File: config.mk
export PLATFORM = ihp-sg13g2
export DESIGN_NAME = be8_sequencer
export DESIGN_NICKNAME = d
export VERILOG_FILES = /design/src/rtl/be8_pkg.sv /design/src/rtl/be8_edge_detect.sv /design/src/rtl/be8_sequencer.sv
export SDC_FILE = /design/constraint.sdc
export NUM_CORES = 1
export LEC_CHECK = 0
export BUFFER_PORTS_ARGS = -buffer_cell sg13g2_buf_2
export CAP_MARGIN = 5
export CORE_MARGIN = 24
export CORE_UTILIZATION = 49
export DETAILED_ROUTE_END_ITERATION = 16
export GPL_TIMING_DRIVEN = 0
export PLACE_DENSITY = 0.83
export SYNTH_ARGS = -nofsm -noshare
export SYNTH_HDL_FRONTEND = slang
export SYNTH_SLANG_ARGS = --single-unit
File: constraint.sdc
create_clock -name clk -period 1.65 [get_ports clk]
set_clock_uncertainty 0.15 [all_clocks]
set_input_delay 0.0825 -clock clk [delete_from_list [all_inputs] [get_ports clk]]
set_output_delay 0.0825 -clock clk [all_outputs]
set_load 0.02 [all_outputs]
File: src/rtl/be8_pkg.sv
// Shared definitions for the be8 CPU control path: control-word bit map,
// idle control word, flag indices and sequencer state encoding.
package be8_pkg;

    localparam int CW_W   = 18;
    localparam int CW_HLT = 17;
    localparam int CW_CE  = 16;
    localparam int CW_SU  = 15;
    localparam int CW_AIN = 14;
    localparam int CW_BIN = 13;
    localparam int CW_OIN = 12;
    localparam int CW_IIN = 11;
    localparam int CW_JN  = 10;
    localparam int CW_FIN = 9;
    localparam int CW_MIN = 8;
    localparam int CW_RI  = 7;
    localparam int CW_AON = 6;
    localparam int CW_BON = 5;
    localparam int CW_ION = 4;
    localparam int CW_CON = 3;
    localparam int CW_EON = 2;
    localparam int CW_RON = 1;
    localparam int CW_NON = 0;

    localparam logic [CW_W-1:0] CW_IDLE = 18'h07F7F;

    localparam int FLG_C = 1;
    localparam int FLG_Z = 0;

    typedef enum logic [0:0] {
        SEQ_RUN  = 1'b0,
        SEQ_HALT = 1'b1
    } seq_state_e;

endpackage

File: src/rtl/be8_edge_detect.sv
// Rising-edge detector with a configurable history reset value, so a level
// already high when reset releases is not mistaken for a new edge.
module be8_edge_detect #(
    parameter logic RST_VAL = 1'b1
) (
    input  logic clk,
    input  logic rst,
    input  logic d,
    output logic rise
);

    logic prev_d;
    logic prev_q;

    // History follows the input every cycle.
    always_comb begin
        prev_d = d;
    end

    // History register.
    always_ff @(posedge clk or posedge rst) begin
        if (rst) begin
            prev_q <= RST_VAL;
        end else begin
            prev_q <= prev_d;
        end
    end

    assign rise = d & ~prev_q;

endmodule

File: src/rtl/be8_sequencer.sv
// Control sequencer for the be8 CPU: IR, flags, microstep counter, halt latch
// and retired-instruction counter, with free-run and single-step advance.
module be8_sequencer
    import be8_pkg::*;
#(
    parameter int STEPS = 4,
    parameter int CNT_W = 16
) (
    input  logic              clk,
    input  logic              rst,
    input  logic              run,
    input  logic              step_pulse,
    input  logic [7:0]        bus_in,
    input  logic [CW_W-1:0]   ctrl,
    input  logic              alu_carry,
    input  logic              alu_zero,
    output logic [3:0]        opcode,
    output logic [3:0]        operand,
    output logic [1:0]        flags,
    output logic [1:0]        step,
    output logic              tick,
    output logic              halted,
    output logic [CNT_W-1:0]  retired
);

    localparam logic [1:0]       LAST_STEP = 2'(STEPS - 1);
    localparam logic [CNT_W-1:0] CNT_MAX   = {CNT_W{1'b1}};

    seq_state_e       state_d, state_q;
    logic [7:0]       ir_d, ir_q;
    logic [1:0]       flags_d, flags_q;
    logic [1:0]       step_d, step_q;
    logic [CNT_W-1:0] retired_d, retired_q;
    logic             step_rise_s;
    logic             adv_s;

    be8_edge_detect #(
        .RST_VAL (1'b1)
    ) u_step_edge (
        .clk  (clk),
        .rst  (rst),
        .d    (step_pulse),
        .rise (step_rise_s)
    );

    // Advance qualification and next-state for all sequencer registers.
    always_comb begin
        state_d   = state_q;
        ir_d      = ir_q;
        flags_d   = flags_q;
        step_d    = step_q;
        retired_d = retired_q;
        adv_s     = !rst && (state_q == SEQ_RUN) && (run || step_rise_s);

        if (adv_s) begin
            if (!ctrl[CW_IIN]) begin
                ir_d = bus_in;
            end else begin
                ir_d = ir_q;
            end

            if (!ctrl[CW_FIN]) begin
                flags_d[FLG_C] = alu_carry;
                flags_d[FLG_Z] = alu_zero;
            end else begin
                flags_d = flags_q;
            end

            // HLT outranks end-of-instruction: step holds and nothing retires.
            if (ctrl[CW_HLT]) begin
                state_d = SEQ_HALT;
            end else if (!ctrl[CW_NON] || (step_q == LAST_STEP)) begin
                step_d = 2'd0;
                if (retired_q == CNT_MAX) begin
                    retired_d = retired_q;
                end else begin
                    retired_d = retired_q + CNT_W'(1);
                end
            end else begin
                step_d = step_q + 2'd1;
            end
        end else begin
            state_d = state_q;
        end
    end

    // Sequencer state; halt is left only through rst.
    always_ff @(posedge clk or posedge rst) begin
        if (rst) begin
            state_q   <= SEQ_RUN;
            ir_q      <= 8'h00;
            flags_q   <= 2'b00;
            step_q    <= 2'd0;
            retired_q <= '0;
        end else begin
            case (state_q)
                SEQ_RUN: begin
                    state_q   <= state_d;
                    ir_q      <= ir_d;
                    flags_q   <= flags_d;
                    step_q    <= step_d;
                    retired_q <= retired_d;
                end
                SEQ_HALT: begin
                    state_q <= SEQ_HALT;
                end
                default: begin
                    state_q <= SEQ_HALT;
                end
            endcase
        end
    end

    logic unused_ctrl_s;
    assign unused_ctrl_s = ^{ctrl[CW_CE:CW_OIN], ctrl[CW_JN], ctrl[CW_MIN:CW_RON]};

    assign opcode  = ir_q[7:4];
    assign operand = ir_q[3:0];
    assign flags   = flags_q;
    assign step    = step_q;
    assign halted  = (state_q == SEQ_HALT);
    assign retired = retired_q;
    assign tick    = adv_s;

endmodule
Yosys cells after proc, flatten, opt, wreduce, memory -nomap -nowiden
Index checks and enable logic that the tools add are counted.
{"block": "classes", "n_reduce_logical": 10, "shift": 0, "n_lt_le_gt_ge": 0, "n_addsub": 2, "div_mod_pow": 0, "multipliers": 0, "eq_ne": 2, "mux": 4, "bitwise": 7}
{"cell": "$add 16x1->16 const B", "n": 1}
{"cell": "$eq 16x16->1 const B", "n": 1}
{"cell": "$reduce_and 3->1", "n": 3}
{"cell": "$not 1->1", "n": 6}
{"cell": "$reduce_and 5->1", "n": 1}
{"cell": "$add 2x1->2 const B", "n": 1}
{"cell": "$eq 2x2->1 const B", "n": 1}
{"cell": "$logic_and 1x1->1", "n": 2}
{"cell": "$logic_not 1->1", "n": 2}
{"cell": "$logic_or 1x1->1", "n": 2}
{"cell": "$mux 1", "n": 2}
{"cell": "$mux 2", "n": 1}
{"cell": "$pmux 1 s2", "n": 1}
{"cell": "$and 1x1->1", "n": 1}
{"block": "word_totals", "reg_bits": 30, "elab_cells": 31, "ram_bits": 0, "mem_bits_ro": 0, "inputBits": 32, "mem_count": 0, "latch_bits": 0, "out_inout_bits": 30}

Depth between registers and ports, before layout
Gate-level depths: netlist (run 1).
{"block": "logic_depth", "depth_word": 6, "depth_mapped": 6, "mapped_depth_nobuf": 5}

Cells and area by module
A second synthesis (run 1) with hierarchy kept.
{"block": "hier_totals", "cells_unflattened": 121, "area_unflattened_um2": 2460.3}
{"mod": "be8_sequencer", "seq_area_each_um2": 1420.7, "cells_each": 117, "n_inst": 1, "area_per_inst_um2": 2391.4}
{"mod": "be8_edge_detect", "seq_area_each_um2": 49.0, "cells_each": 4, "n_inst": 1, "area_per_inst_um2": 68.9}

Worst setup path before layout (run 1)
Ideal clock, no wire load.
{"block": "synth_timing", "path_type": "register to register", "start": "register retired_q[10] (netlist: retired[10])", "end": "register retired_q[3] (netlist: retired[3])", "period_less_slack_ns": 1.282, "t_required_ns": 1.381, "n_path_buf": 0, "slack_ns": 0.368, "setup_time_ns": 0.119, "path_stages_with_launch": 6, "t_arrival_ns": 1.013, "cell_sequence": "dfrbpq_1 and4_2 nand4_1 nor3_2 nand2b_1 mux2_1"}
{"block": "synth_between", "elab_chain_len": 3}
{"item": "start, declared", "line": "be8_sequencer.sv:33", "source": "logic [CNT_W-1:0] retired_d, retired_q;"}
{"item": "start signal, assigned", "line": "be8_sequencer.sv:102", "source": "retired_q <= retired_d;"}
{"item": "$eq 16x16->1", "line": "be8_sequencer.sv:74", "source": "if (retired_q == CNT_MAX) begin"}
{"item": "$not 1->1 (no line)"}
{"item": "$reduce_and 5->1 (no line)"}
No other way between the ends.
A chain may end at the register's enable or synchronous reset.

Worst setup path in the final report (run 1)
{"block": "layout_timing", "start": "input step_pulse", "end": "register flags_q[1] (netlist: flags[1])"}
{"block": "layout_between", "elab_chain_len": 4}
{"item": "start, declared", "line": "be8_sequencer.sv:12", "source": "input logic step_pulse,"}
{"item": "$and 1x1->1", "line": "be8_edge_detect.sv:29", "source": "assign rise = d & ~prev_q;"}
{"item": "$logic_or 1x1->1", "line": "be8_sequencer.sv:53", "source": "adv_s = !rst && (state_q == SEQ_RUN) && (run || step_rise_s);"}
{"item": "$logic_and 1x1->1", "line": "be8_sequencer.sv:53"}
{"item": "$reduce_and 3->1 (no line)"}
{"item": "end signal, assigned", "line": "be8_sequencer.sv:100", "source": "flags_q <= flags_d;"}
{"item": "end, declared", "line": "be8_sequencer.sv:31", "source": "logic [1:0] flags_d, flags_q;"}
No other way between the ends.

==> results.md, run 1 <==
* Clk pwr share at around 18%
* Core ar. at between 4000 and 5000 µm²
* Total CTS buffers at 9
* Worst Tran Pin Value at roughly 270 ps
* Max-fanout violation count at 0
* Antenna Nets Post-Route at 0
* Worst-skew pair later-pin latency at roughly 220 ps
* Final period util at between 90% and 100%
* H-tree Lvls at 3
* Global routing usage on Metal2 at between 10% and 20%
* Sw frac at approximately a quarter
* Final core utilization at between 70% and 80%
* Worst reg2reg setup slack at approximately 160 ps
* Share of power burned in registers at between 60 and 70%
* GR Layer Usage Metal3 at 9.30%
* Top FF cell, synth: dfrbpq_1
* Cell taking the most area after synthesis: dfrbpq_1
* Mapped Cells at ~130
* RSZ-0062 raised after global routing: false
* Arrival time worst endpoint at between 1500 and 2000 ps
* Post-synthesis simple-gate area fraction at 19.7%
* Top cells by count, synth: dfrbpq_1, mux2_1, inv_1
* CTS tree: done
* Initial antenna violation count at 0
* Share of layout cells above drive strength 1 at approximately a third
* Area of the mapped netlist at between 2000 and 3000 µm²
* GRT Total Usage at under 10%
* Die footprint at around 15000 µm²
* Clk sinks at 30
* DRC at 0
* CTS Buffer Depth at 2
* Worst reg-to-reg path cell count at 5
* Max Clock Freq at ~0.63 GHz
* Ys Warns at 1
* Syn nets at roughly 160
* Max_slew headroom at 89.4%
* Synth top area share at 56.4%
* Top-count cell post-synth: dfrbpq_1
* Die width at ~120 µm
* Reg-to-reg endpoint: flags[1]
* Top cells by area, synth: dfrbpq_1, mux2_1, nand2_1, o21ai_1, nor3_2
* Placer congestion estimate at between 0.5 and 0.6
* Post-DP HPWL at 4240 µm
* WHS at around 60 ps
* Vias in the first global route at 1337
* Well Taps at 0
* R2r startpoint: u_step_edge.prev_q
* Xor/xnor share of the synthesized area at 2.23%
* Metal4 WL post-DR at around 330 µm
* Synth cell types at 29
* CP Data Required Time at 1600 ps
* Crit path from: step_pulse
* Rows at 18
* Setup_tns at 0 ps
* Drt pass-1 iters at 4
* Max-cap violations at 0
* Final WS setup at 74.7 ps
* Global route hottest layer: Metal2
* Startpoint types: input port
* Outcome: complete, no violations
* Crit path time final at approximately 1600 ps
* Metal3 WL at between 2000 and 3000 µm
* Violation count after the first detailed-route iteration at around 110
* Compound-gate portion of the synthesized area at 6.97%
* Post-synthesis sequential area ratio at a little under three fifths
* Class of the tightest hold or removal check: in2async
* Setup Crit Path Kind: in2reg
* Cell internal pwr at about 1.6 mW
* Die Ht at between 100 and 150 µm
* CP Capture Point: flags[1]
* Avg Cell Area, Syn at 19.9 µm²
* Buffers on Ports at 47
* Largest net degree at the start of global routing at 9
* Top Ports at 62
* Fin. Hold Viols at 0
* Wire length on Metal2 at about 3200 µm
* Mux share of post-synthesis cell area at approximately 11%
* Peak supply drop at 2.78 mV
* DR vias/cell at around 6.2
* Switching power at roughly 500 µW
* First-pass GRT wire length at 9580 µm
* Largest family of logic cells by synthesized area: simple AND/OR/NAND/NOR gates
* Fin cells at 214
* Final #Nets at roughly 250
* Leak at about 120 nW
* # diodes at 0
* Syn-to-layout area delta at 34.2%
* Synth Register Bits at 30
* Post-Place Cells at approximately 180
* Initial core utilization at a little over half
* Grt ovf at 0
* Crit. End Element: flop
* Max-slew violation count at 0
* Final WL at approximately 6400 µm
* Place WS at between 150 and 200 ps
* Comb power frac at a little over a fifth
* Worst-path maximum fanout at 6
* Clk slew on worst S/H paths at ~40 ps
* GR Util Metal4 at less than 1%
* Root buf cell: buf_4
* Per-cell routed wire length at about 30 µm
* Cell area power density at 614 nW/µm²
* Routed via count at ~1300
* Final setup violation count at 0
repair_timing:
item,in CTS,in global routing
setup buffers,0,4
endpoints found under the setup margin,0,6
endpoints found under the hold margin,14,0
resized for setup,0,2
hold buffers,15,0
sequential cells by signal, summed over array words and instances (netlist names):
| name | count |
|---|---|
| retired | 16 |
| u_step_edge.prev_q | 1 |
| ir_q | 8 |
| step | 2 |
| flags | 2 |
| halted | 1 |
power by group through the flow:
stage          registers (mW)  logic, mW  clock network (mW)
2_1_floorplan            1.38      0.114                   0
4_1_cts                  1.28      0.455               0.379
3_3_place_gp             1.28      0.393                   0
5_1_grt                  1.31      0.505               0.421
3_5_place_dp             1.29      0.405                   0
6_report                 1.29      0.469               0.384
cells in the final DEF, fill, tap and decap left out, drive strengths merged:
master | netlist | final
buf | 3 | 69
dfrbpq | 30 | 30
mux2 | 16 | 16
dlygate4sd3 | 0 | 15
inv | 11 | 13
nand2 | 10 | 10
o21ai | 8 | 8
a21oi | 7 | 7
nor3 | 7 | 7
nor2 | 6 | 6
nand4 | 5 | 5
nand3 | 4 | 4
nand2b | 3 | 3
nor4 | 3 | 3
xor2 | 3 | 3
nor2b | 3 | 3
or2 | 2 | 2
and2 | 2 | 2
a21o | 2 | 2
and4 | 1 | 1
nand3b | 1 | 1
or3 | 1 | 1
a221oi | 1 | 1
and3 | 1 | 1
xnor2 | 1 | 1
worst min path at each step:
| stage | startpoint | endpoint | cells past startpoint |
|---|---|---|---|
| final | rst | ir_q[6] | 3 |
| after CTS | rst | halted | 3 |
| after global routing | rst | halted | 4 |
| after floorplan | step_pulse | u_step_edge.prev_q | 1 |
| after global placement | step_pulse | u_step_edge.prev_q | 2 |
| after detailed placement | step_pulse | u_step_edge.prev_q | 2 |
per-stage QoR:
| stage | power (mW) | cell area, µm² |
|---|---|---|
| floorplan | 1.49 | 2600 |
| global placement | 1.68 | 3030 |
| detailed placement | 1.70 | 3070 |
| CTS | 2.12 | 3460 |
| global route | 2.23 | 3490 |
| finish | 2.14 | 3490 |
metal layers:
| metal | part of all wire [%] | up-vias |
|---|---|---|
| Metal5 | 0.23 | - |
| Metal4 | 5.2 | 2 |
| Metal3 | 44 | 52 |
| Metal2 | 50 | 619 |
| Metal1 | - | 644 |
cells by family (layout without fill, tap and decap cells):
| logic type | after synthesis | after routing |
|---|---|---|
| buf+inv | 14 | 97 |
| xor+xnor | 4 | 4 |
| simple gates | 49 | 49 |
| flops | 30 | 30 |
| compound gates | 18 | 18 |
| mux | 16 | 16 |
critical path: stages:
cell,delay [ps]
dlygate4sd3_1,340
buf_2,90
a21oi_2,80
nor3_2,180
nor2b_2,180
mux2_1,180
dlygate4sd3_1,390
final cells by class:
cell class | count | area [µm²]
Inverter | 11 | 59.9
Fill cell | 194 | 1440
Clock buffer | 9 | 131
Buffer | 3 | 30.8
Clock inverter | 2 | 10.9
Timing Repair Buffer | 72 | 746
Multi-Input combinational cell | 87 | 1050
Sequential cell | 30 | 1470
No activity file was read; power rests on OpenSTA's default activity.
==> run 2: changes to the inputs <==
--- a/config.mk
+++ b/config.mk
@@ -5,13 +5,14 @@
 export SDC_FILE = /design/constraint.sdc
 export NUM_CORES = 1
 export LEC_CHECK = 0
+export ABC_AREA = 1
 export BUFFER_PORTS_ARGS = -buffer_cell sg13g2_buf_2
 export CAP_MARGIN = 5
 export CORE_MARGIN = 24
-export CORE_UTILIZATION = 49
+export CORE_UTILIZATION = 40
 export DETAILED_ROUTE_END_ITERATION = 16
 export GPL_TIMING_DRIVEN = 0
-export PLACE_DENSITY = 0.83
+export PLACE_DENSITY = 0.7
 export SYNTH_ARGS = -nofsm -noshare
 export SYNTH_HDL_FRONTEND = slang
 export SYNTH_SLANG_ARGS = --single-unit
==> results.md, run 2 <==
* CP Buf/Inv Count at 3 (unchanged)
* Leak at 172 nW (was 121 nW)
* RSZ-0062 raised after global routing: true (was false)
* Synth cell types at 20 (was 29)
* Top FF cell, synth: dfrbpq_1 (unchanged)
* Worst-path maximum fanout at 4 (was 6)
* Synth top area share at 58.5% (was 56.4%)
* Final WS setup at 38.5 ps (was 74.7 ps)
* Area of the mapped netlist at 2510 µm² (was 2600 µm²)
* Largest net degree at the start of global routing at 9 (unchanged)
* Worst path top cell family by delay: simple AND/OR/NAND/NOR gates (was buffers and inverters)
* Mapped Cells at 130 (was 131)
* Most frequent cells in the layout: buf_2, buf_1, dfrbpq_1 (was buf_2, dfrbpq_1, mux2_1)
* Synth Register Bits at 30 (unchanged)
* Cell area power density at 607 nW/µm² (was 614 nW/µm²)
* Final period util at 97.7% (was 95.5%)
* Startpoint types: flop (was input port)
* Total CTS buffers at 9 (unchanged)
* Place WS at -526 ps (was 177 ps)
* Initial antenna violation count at 0 (unchanged)
* Final #Nets at 259 (was 246)
* Most used cell, CP: nand2_2 (was dlygate4sd3_1)
* Max-cap violations at 0 (unchanged)
* Worst-path cell chain: nand2_2, nor3_2, nand4_1, buf_2, nor3_2, nand3_1, nor3_2, nand2_2, nand2_2, buf_8, buf_8, nand2_2, o21ai_1 (was dlygate4sd3_1, buf_2, a21oi_2, nor3_2, nor2b_2, mux2_1, dlygate4sd3_1)
* Top-count cell post-synth: dfrbpq_1 (unchanged)
* DP Area at 3000 µm² (was 3070 µm²)
* Crit path time final at 1610 ps (was 1580 ps)
* Post-DP HPWL at 4240 µm (about the same)
* Class of the tightest hold or removal check: in2reg (was in2async)
* Cell taking the most area after synthesis: dfrbpq_1 (unchanged)
* Violation count after the first detailed-route iteration at 75 (was 109)
* Crit. End Element: flop (unchanged)
* Max_slew headroom at 90.3% (was 89.4%)
* Antenna Nets Post-Route at 0 (unchanged)
* Crit-path max cell delay at 190 ps (was 390 ps)
* Core ar. at 5990 µm² (was 4930 µm²)
* Ys Warns at 1 (unchanged)
* Max-slew violation count at 0 (unchanged)
* Avg Cell Area, Syn at 19.3 µm² (was 19.9 µm²)
* Syn-to-layout area delta at 45.1% (was 34.2%)
* DRC at 0 (unchanged)
* CP Data Required Time at 1580 ps (was 1600 ps)
* H-tree Lvls at 3 (unchanged)
* Die width at 127 µm (was 121 µm)
* Peak supply drop at 11.3 mV (was 2.78 mV)
* Top cells by area, synth: dfrbpq_1, mux2_1, xnor2_1, nand2_1, o21ai_1 (was dfrbpq_1, mux2_1, nand2_1, o21ai_1, nor3_2)
* Syn nets at 162 (was 163)
* Die Ht at 127 µm (was 121 µm)
* Vias in the first global route at 1283 (was 1337)
* Final WL at 5920 µm (was 6400 µm)
* Well Taps at 0 (unchanged)
* Max Clock Freq at 0.621 GHz (was 0.635 GHz)
* Rows at 20 (was 18)
* CTS Buffer Depth at 2 (unchanged)
* Top cells by count, synth: dfrbpq_1, nand2_1, o21ai_1 (was dfrbpq_1, mux2_1, inv_1)
* Fin. Hold Viols at 0 (unchanged)
* Slowest stage cell, crit path: dfrbpq_2 (was dlygate4sd3_1)
* Per-cell routed wire length at 25.5 µm (was 29.9 µm)
* GRT Total Usage at 5.24% (was 6.24%)
* Die footprint at 16200 µm² (was 14600 µm²)
* Share of layout cells above drive strength 1 at 33.6% (was 33.2%)
* Clk sinks at 30 (unchanged)
* Outcome: complete, no violations (unchanged)
* Grt ovf at 0 (unchanged)
* Wire length on Metal2 at 3840 µm (was 3220 µm)
* Clk slew on worst S/H paths at 40 ps (about the same)
* Top Ports at 62 (unchanged)
* Arrival time worst endpoint at 1540 ps (was 1520 ps)
* Max-fanout violation count at 0 (unchanged)
* Placer congestion estimate at 0.482 (was 0.539)
* Commonest non-fill, non-tap cell in the layout: buf_2 (unchanged)
* Largest register FFs at 16 (unchanged)
* DR vias/cell at 5.19 (was 6.15)
* Metal4 WL post-DR at 84 µm (was 331 µm)
* Post-synthesis sequential area ratio at 58.5% (was 56.4%)
* Setup Crit Path Kind: reg2reg (was in2reg)
* Root buf cell: buf_4 (unchanged)
* First-pass GRT wire length at 8960 µm (was 9580 µm)
* CTS tree: done (unchanged)
* Initial core utilization at 41.9% (was 52.8%)
* Routed via count at 1203 (was 1317)
* Worst-skew pair later-pin latency at 220 ps (about the same)
* Worst Tran Pin Value at 244 ps (was 267 ps)
* Finished Cell Area at 3640 µm² (was 3490 µm²)
* # diodes at 0 (unchanged)
* Final setup violation count at 0 (unchanged)
* Metal3 WL at 2000 µm (was 2830 µm)
* Drt pass-1 iters at 4 (unchanged)
* Buffers on Ports at 47 (unchanged)
[run 2: changes by cell type after synthesis, sizes merged, moves of 3 or more]
| cell | delta |
|---|---|
| nand4 | -3 |
| nor3 | -4 |
| nand2 | +12 |
| mux2 | -6 |
| o21ai | +5 |
| nor4 | -3 |
| xnor2 | +10 |
[run 2: worst register-to-register path, stage by stage (launching register included)]
cell	delay [ps]
dfrbpq_2	190
nand2_2	60
nor3_2	110
nand4_1	100
buf_2	110
nor3_2	100
nand3_1	130
nor3_2	130
nand2_2	60
nand2_2	70
buf_8	100
buf_8	70
nand2_2	50
o21ai_1	40
[run 2: layout make-up]
class                      count  area [µm²]
inverter                      13        74.4
sequential                    30        1480
fill                         314        2340
clock buffer                  14         167
buffer                         3        54.4
timing repair buffer          86         931
clock inverter                 2        10.9
multi-input combinational     84         929
[run 2: logic make-up (layout without fill, tap and decap cells)]
| family | Yosys count | after routing | share of synthesized area (%) |
|---|---|---|---|
| AND/OR/NAND/NOR | 41 | 41 | 14.2 |
| flip-flops | 30 | 30 | 58.5 |
| AO/OA/AOI/OAI | 20 | 20 | 7.51 |
| buffers and inverters | 16 | 118 | 5.06 |
| XOR/XNOR | 13 | 13 | 7.51 |
| multiplexers | 10 | 10 | 7.23 |
[run 2: worst paths after layout]
path / slack (ps) / from / cells past startpoint / end
min in group asynchronous: 70 / rst / 3 / step[1]
worst max-delay path: 40 / retired[0] / 13 / retired[5]
worst max register to register: 40 / retired[0] / 13 / retired[5]
worst min-delay path: 20 / ctrl[9] / 3 / flags[0]
worst min register to register: 150 / retired[7] / 2 / retired[7]
max in group asynchronous: 970 / rst / 4 / retired[2]
[run 2: power breakdown]
| part | switching, mW | internal (mW) | total (mW) |
|---|---|---|---|
| Combinational | 0.258 | 0.246 | 0.504 |
| Clock | 0.179 | 0.237 | 0.416 |
| Sequential | 0.0692 | 1.22 | 1.29 |
[run 2: repair_timing]
item | in CTS | in global routing
endpoints found under the setup margin | 16 | 16
pin swaps | 5 | 8
setup buffers | 14 | 6
endpoints found under the hold margin | 14 | 0
resized for setup | 4 | 11
hold buffers | 14 | 0
[run 2: layer usage]
metal / vias up / track usage [%] / share of wire [%]
Metal1: 648 / - / -
Metal2: 543 / 15.3 / 65
Metal3: 12 / 6.52 / 34
Metal4: 0 / 0.205 / 1.4
Metal5: - / 0 / 0
[run 2: per-stage QoR]
stage / hold WS (ps) / util, % / power, mW / setup TNS (ps) / cells
final: 15.2 / 60.8 / 2.21 / 0 / 232
after global placement: 52.2 / 49.2 / 1.72 / -2150 / 177
after global routing: 6.60 / 60.8 / 2.31 / -1730 / 232
after detailed placement: 55.7 / 50.0 / 1.74 / -6500 / 184
after CTS: 0.592 / 58.7 / 2.21 / 0 / 227
after floorplan: -16.7 / - / 1.53 / -179 / 130
==> run 3: changes to the inputs <==
--- a/config.mk
+++ b/config.mk
@@ -8,7 +8,6 @@
 export ABC_AREA = 1
 export BUFFER_PORTS_ARGS = -buffer_cell sg13g2_buf_2
 export CAP_MARGIN = 5
-export CORE_MARGIN = 24
 export CORE_UTILIZATION = 40
 export DETAILED_ROUTE_END_ITERATION = 16
 export GPL_TIMING_DRIVEN = 0
==> constraint.sdc (replaced) <==
create_clock -name clk -period 1.65 [get_ports clk]
set_clock_uncertainty 0.15 [all_clocks]
set_input_delay 0.0825 -clock clk [delete_from_list [all_inputs] [get_ports clk]]
set_output_delay 0.0825 -clock clk [all_outputs]
set_load 0.01 [all_outputs]
==> results.md, run 3 (same netlist as run 2, synthesis figures left out) <==
* Outcome: complete, but fails checks (was complete, no violations)
* Failing checks: negative setup slack
* Peak supply drop at 2.95 mV (was 11.3 mV)
* Max-cap violations at 0 (unchanged)
* Final WL at 5910 µm (was 5920 µm)
* Most frequent cells in the layout: buf_2, buf_1, dfrbpq_1 (unchanged)
* Finished Cell Area at 3730 µm² (was 3640 µm²)
* First-pass GRT wire length at 9070 µm (was 8960 µm)
* Die footprint at 13000 µm² (was 16200 µm²)
* CTS Buffer Depth at 2 (unchanged)
* CTS tree: done (unchanged)
* R2r startpoint: retired[3] (was retired[0])
* Post-Place Cells at 184 (unchanged)
* Max-slew violation count at 0 (unchanged)
* Max-fanout violation count at 0 (unchanged)
* Max Clock Freq at 0.581 GHz (was 0.621 GHz)
* Min-delay src: ctrl[9] (unchanged)
* CP Data Required Time at 1570 ps (was 1580 ps)
* Final WS setup at -71.0 ps (was 38.5 ps)
* Fin cells at 247 (was 232)
* Die Ht at 114 µm (was 127 µm)
* # diodes at 0 (unchanged)
* Startpoint types: flop (unchanged)
* DRC at 0 (unchanged)
* Share of layout cells above drive strength 1 at 32.4% (was 33.6%)
* Clk slew on worst S/H paths at 40 ps (about the same)
* Worst-skew pair later-pin latency at 210 ps (was 220 ps)
* Routed via count at 1295 (was 1203)
* Crit path time final at 1720 ps (was 1610 ps)
* Largest net degree at the start of global routing at 9 (unchanged)
* Crit path from: retired[3] (was retired[0])
* Total CTS buffers at 9 (unchanged)
* H-tree Lvls at 3 (unchanged)
* Hold path depth at 3 (unchanged)
* Die width at 114 µm (was 127 µm)
* Reg-to-reg endpoint: retired[4] (was retired[5])
* Cell area power density at 570 nW/µm² (was 607 nW/µm²)
* DP Area at 2990 µm² (was 3000 µm²)
* Core ar. at 5950 µm² (was 5990 µm²)
* Rows at 20 (unchanged)
* Root buf cell: buf_4 (unchanged)
* Largest register FFs at 16 (unchanged)
* Final setup violation count at 15 (was 0)
* Fin. Hold Viols at 0 (unchanged)
* Placer congestion estimate at 0.487 (was 0.482)
* Power Total at 2.13 mW (was 2.21 mW)
* Commonest non-fill, non-tap cell in the layout: buf_2 (unchanged)
* Initial core utilization at 42.2% (was 41.9%)
* Worst reg-to-reg path cell count at 13 (unchanged)
* GRT Total Usage at 6.61% (was 5.24%)
* Class of the tightest hold or removal check: in2reg (unchanged)
* DR vias/cell at 5.24 (was 5.19)
* Top Ports at 62 (unchanged)
* Post-DP HPWL at 4000 µm (was 4240 µm)
* Min-Delay Endpoint: flags[0] (unchanged)
* Setup Crit Path Kind: reg2reg (unchanged)
* Initial antenna violation count at 0 (unchanged)
* Final core utilization at 62.7% (was 60.8%)
* Per-cell routed wire length at 23.9 µm (was 25.5 µm)
* Violation count after the first detailed-route iteration at 61 (was 75)
* Well Taps at 0 (unchanged)
* RSZ-0062 raised after global routing: true (unchanged)
* Leak at 168 nW (was 172 nW)
* Drt pass-1 iters at 4 (unchanged)
* Arrival time worst endpoint at 1650 ps (was 1540 ps)
* Worst-path maximum fanout at 8 (was 4)
* Vias in the first global route at 1358 (was 1283)
* Buffers on Ports at 47 (unchanged)
* Worst reg2reg setup slack at -70 ps (was 40 ps)
* Clk sinks at 30 (unchanged)
* Place WS at -437 ps (was -526 ps)
* Final period util at 104% (was 97.7%)
* Syn-to-layout area delta at 48.7% (was 45.1%)
* Worst Tran Pin Value at 244 ps (about the same)
* Crit. End Element: flop (unchanged)
* Grt ovf at 0 (unchanged)
* Max_slew headroom at 90.3% (about the same)
* Final #Nets at 279 (was 259)
* Antenna Nets Post-Route at 0 (unchanged)
[run 3: cell types whose count changed in the layout (fill, tap and decap cells not counted), sizes merged]
cell,before,now
dlygate4sd3,14,13
buf,89,105
[run 3: report_power, final]
group / internal [mW] / switching, mW / total (mW)
Sequential: 1.22 / 0.0690 / 1.29
Clock: 0.203 / 0.169 / 0.372
Combinational: 0.256 / 0.210 / 0.466
Total: 1.68 / 0.448 / 2.13
[run 3: timing repair]
item | CTS | global route
hold buffers | 13 | 0
pin swaps | 9 | 5
gates resized for setup | 17 | 4
endpoints found under the hold margin | 14 | 0
endpoints found under the setup margin | 16 | 16
setup buffers | 39 | 6
[run 3: stage by stage]
step	TNS [ps]	hold slack [ps]
final	-566	22.9
after CTS	-227	10.1
after global routing	-2340	10.2
after floorplan	0	-16.7
after global placement	-1780	49.2
after detailed placement	-5490	59.2
[run 3: per-layer routing]
metal	share of wire (%)	global-route usage [%]	wire [µm]	vias to the layer above
Metal4	3.4	0.407	198	0
Metal1	-	-	-	685
Metal5	0	0	0	-
Metal2	64	19.7	3760	574
Metal3	33	7.85	1950	36
[run 3: worst max-delay path: stages, from the launching register on]
cell	delay (ps)
dfrbpq_2	200
inv_1	50
nor3_2	110
buf_1	90
nand4_1	170
nor3_2	140
nand3_1	150
nor3_2	130
nand2_2	70
nand2_2	70
buf_8	100
buf_16	70
nand2_1	40
o21ai_1	50
[run 3: final cells by class]
| class | instances | area [µm²] |
|---|---|---|
| flip-flops and latches | 30 | 1480 |
| plain buffers | 3 | 54.4 |
| clock inverters | 2 | 10.9 |
| inverters | 13 | 76.2 |
| clock buffers | 9 | 131 |
| repair buffers | 106 | 1050 |
| multi-input cells | 84 | 940 |
| fillers | 284 | 2220 |
[run 3: worst max-delay path by stage]
stage / to / slack, ps / cells past startpoint
finish: retired[4] / -70 / 13
global route: retired[5] / -180 / 13
CTS: retired[5] / -40 / 12
detailed placement: retired[5] / -440 / 12
global placement: retired[6] / -150 / 11
floorplan: retired[5] / 6 / 11
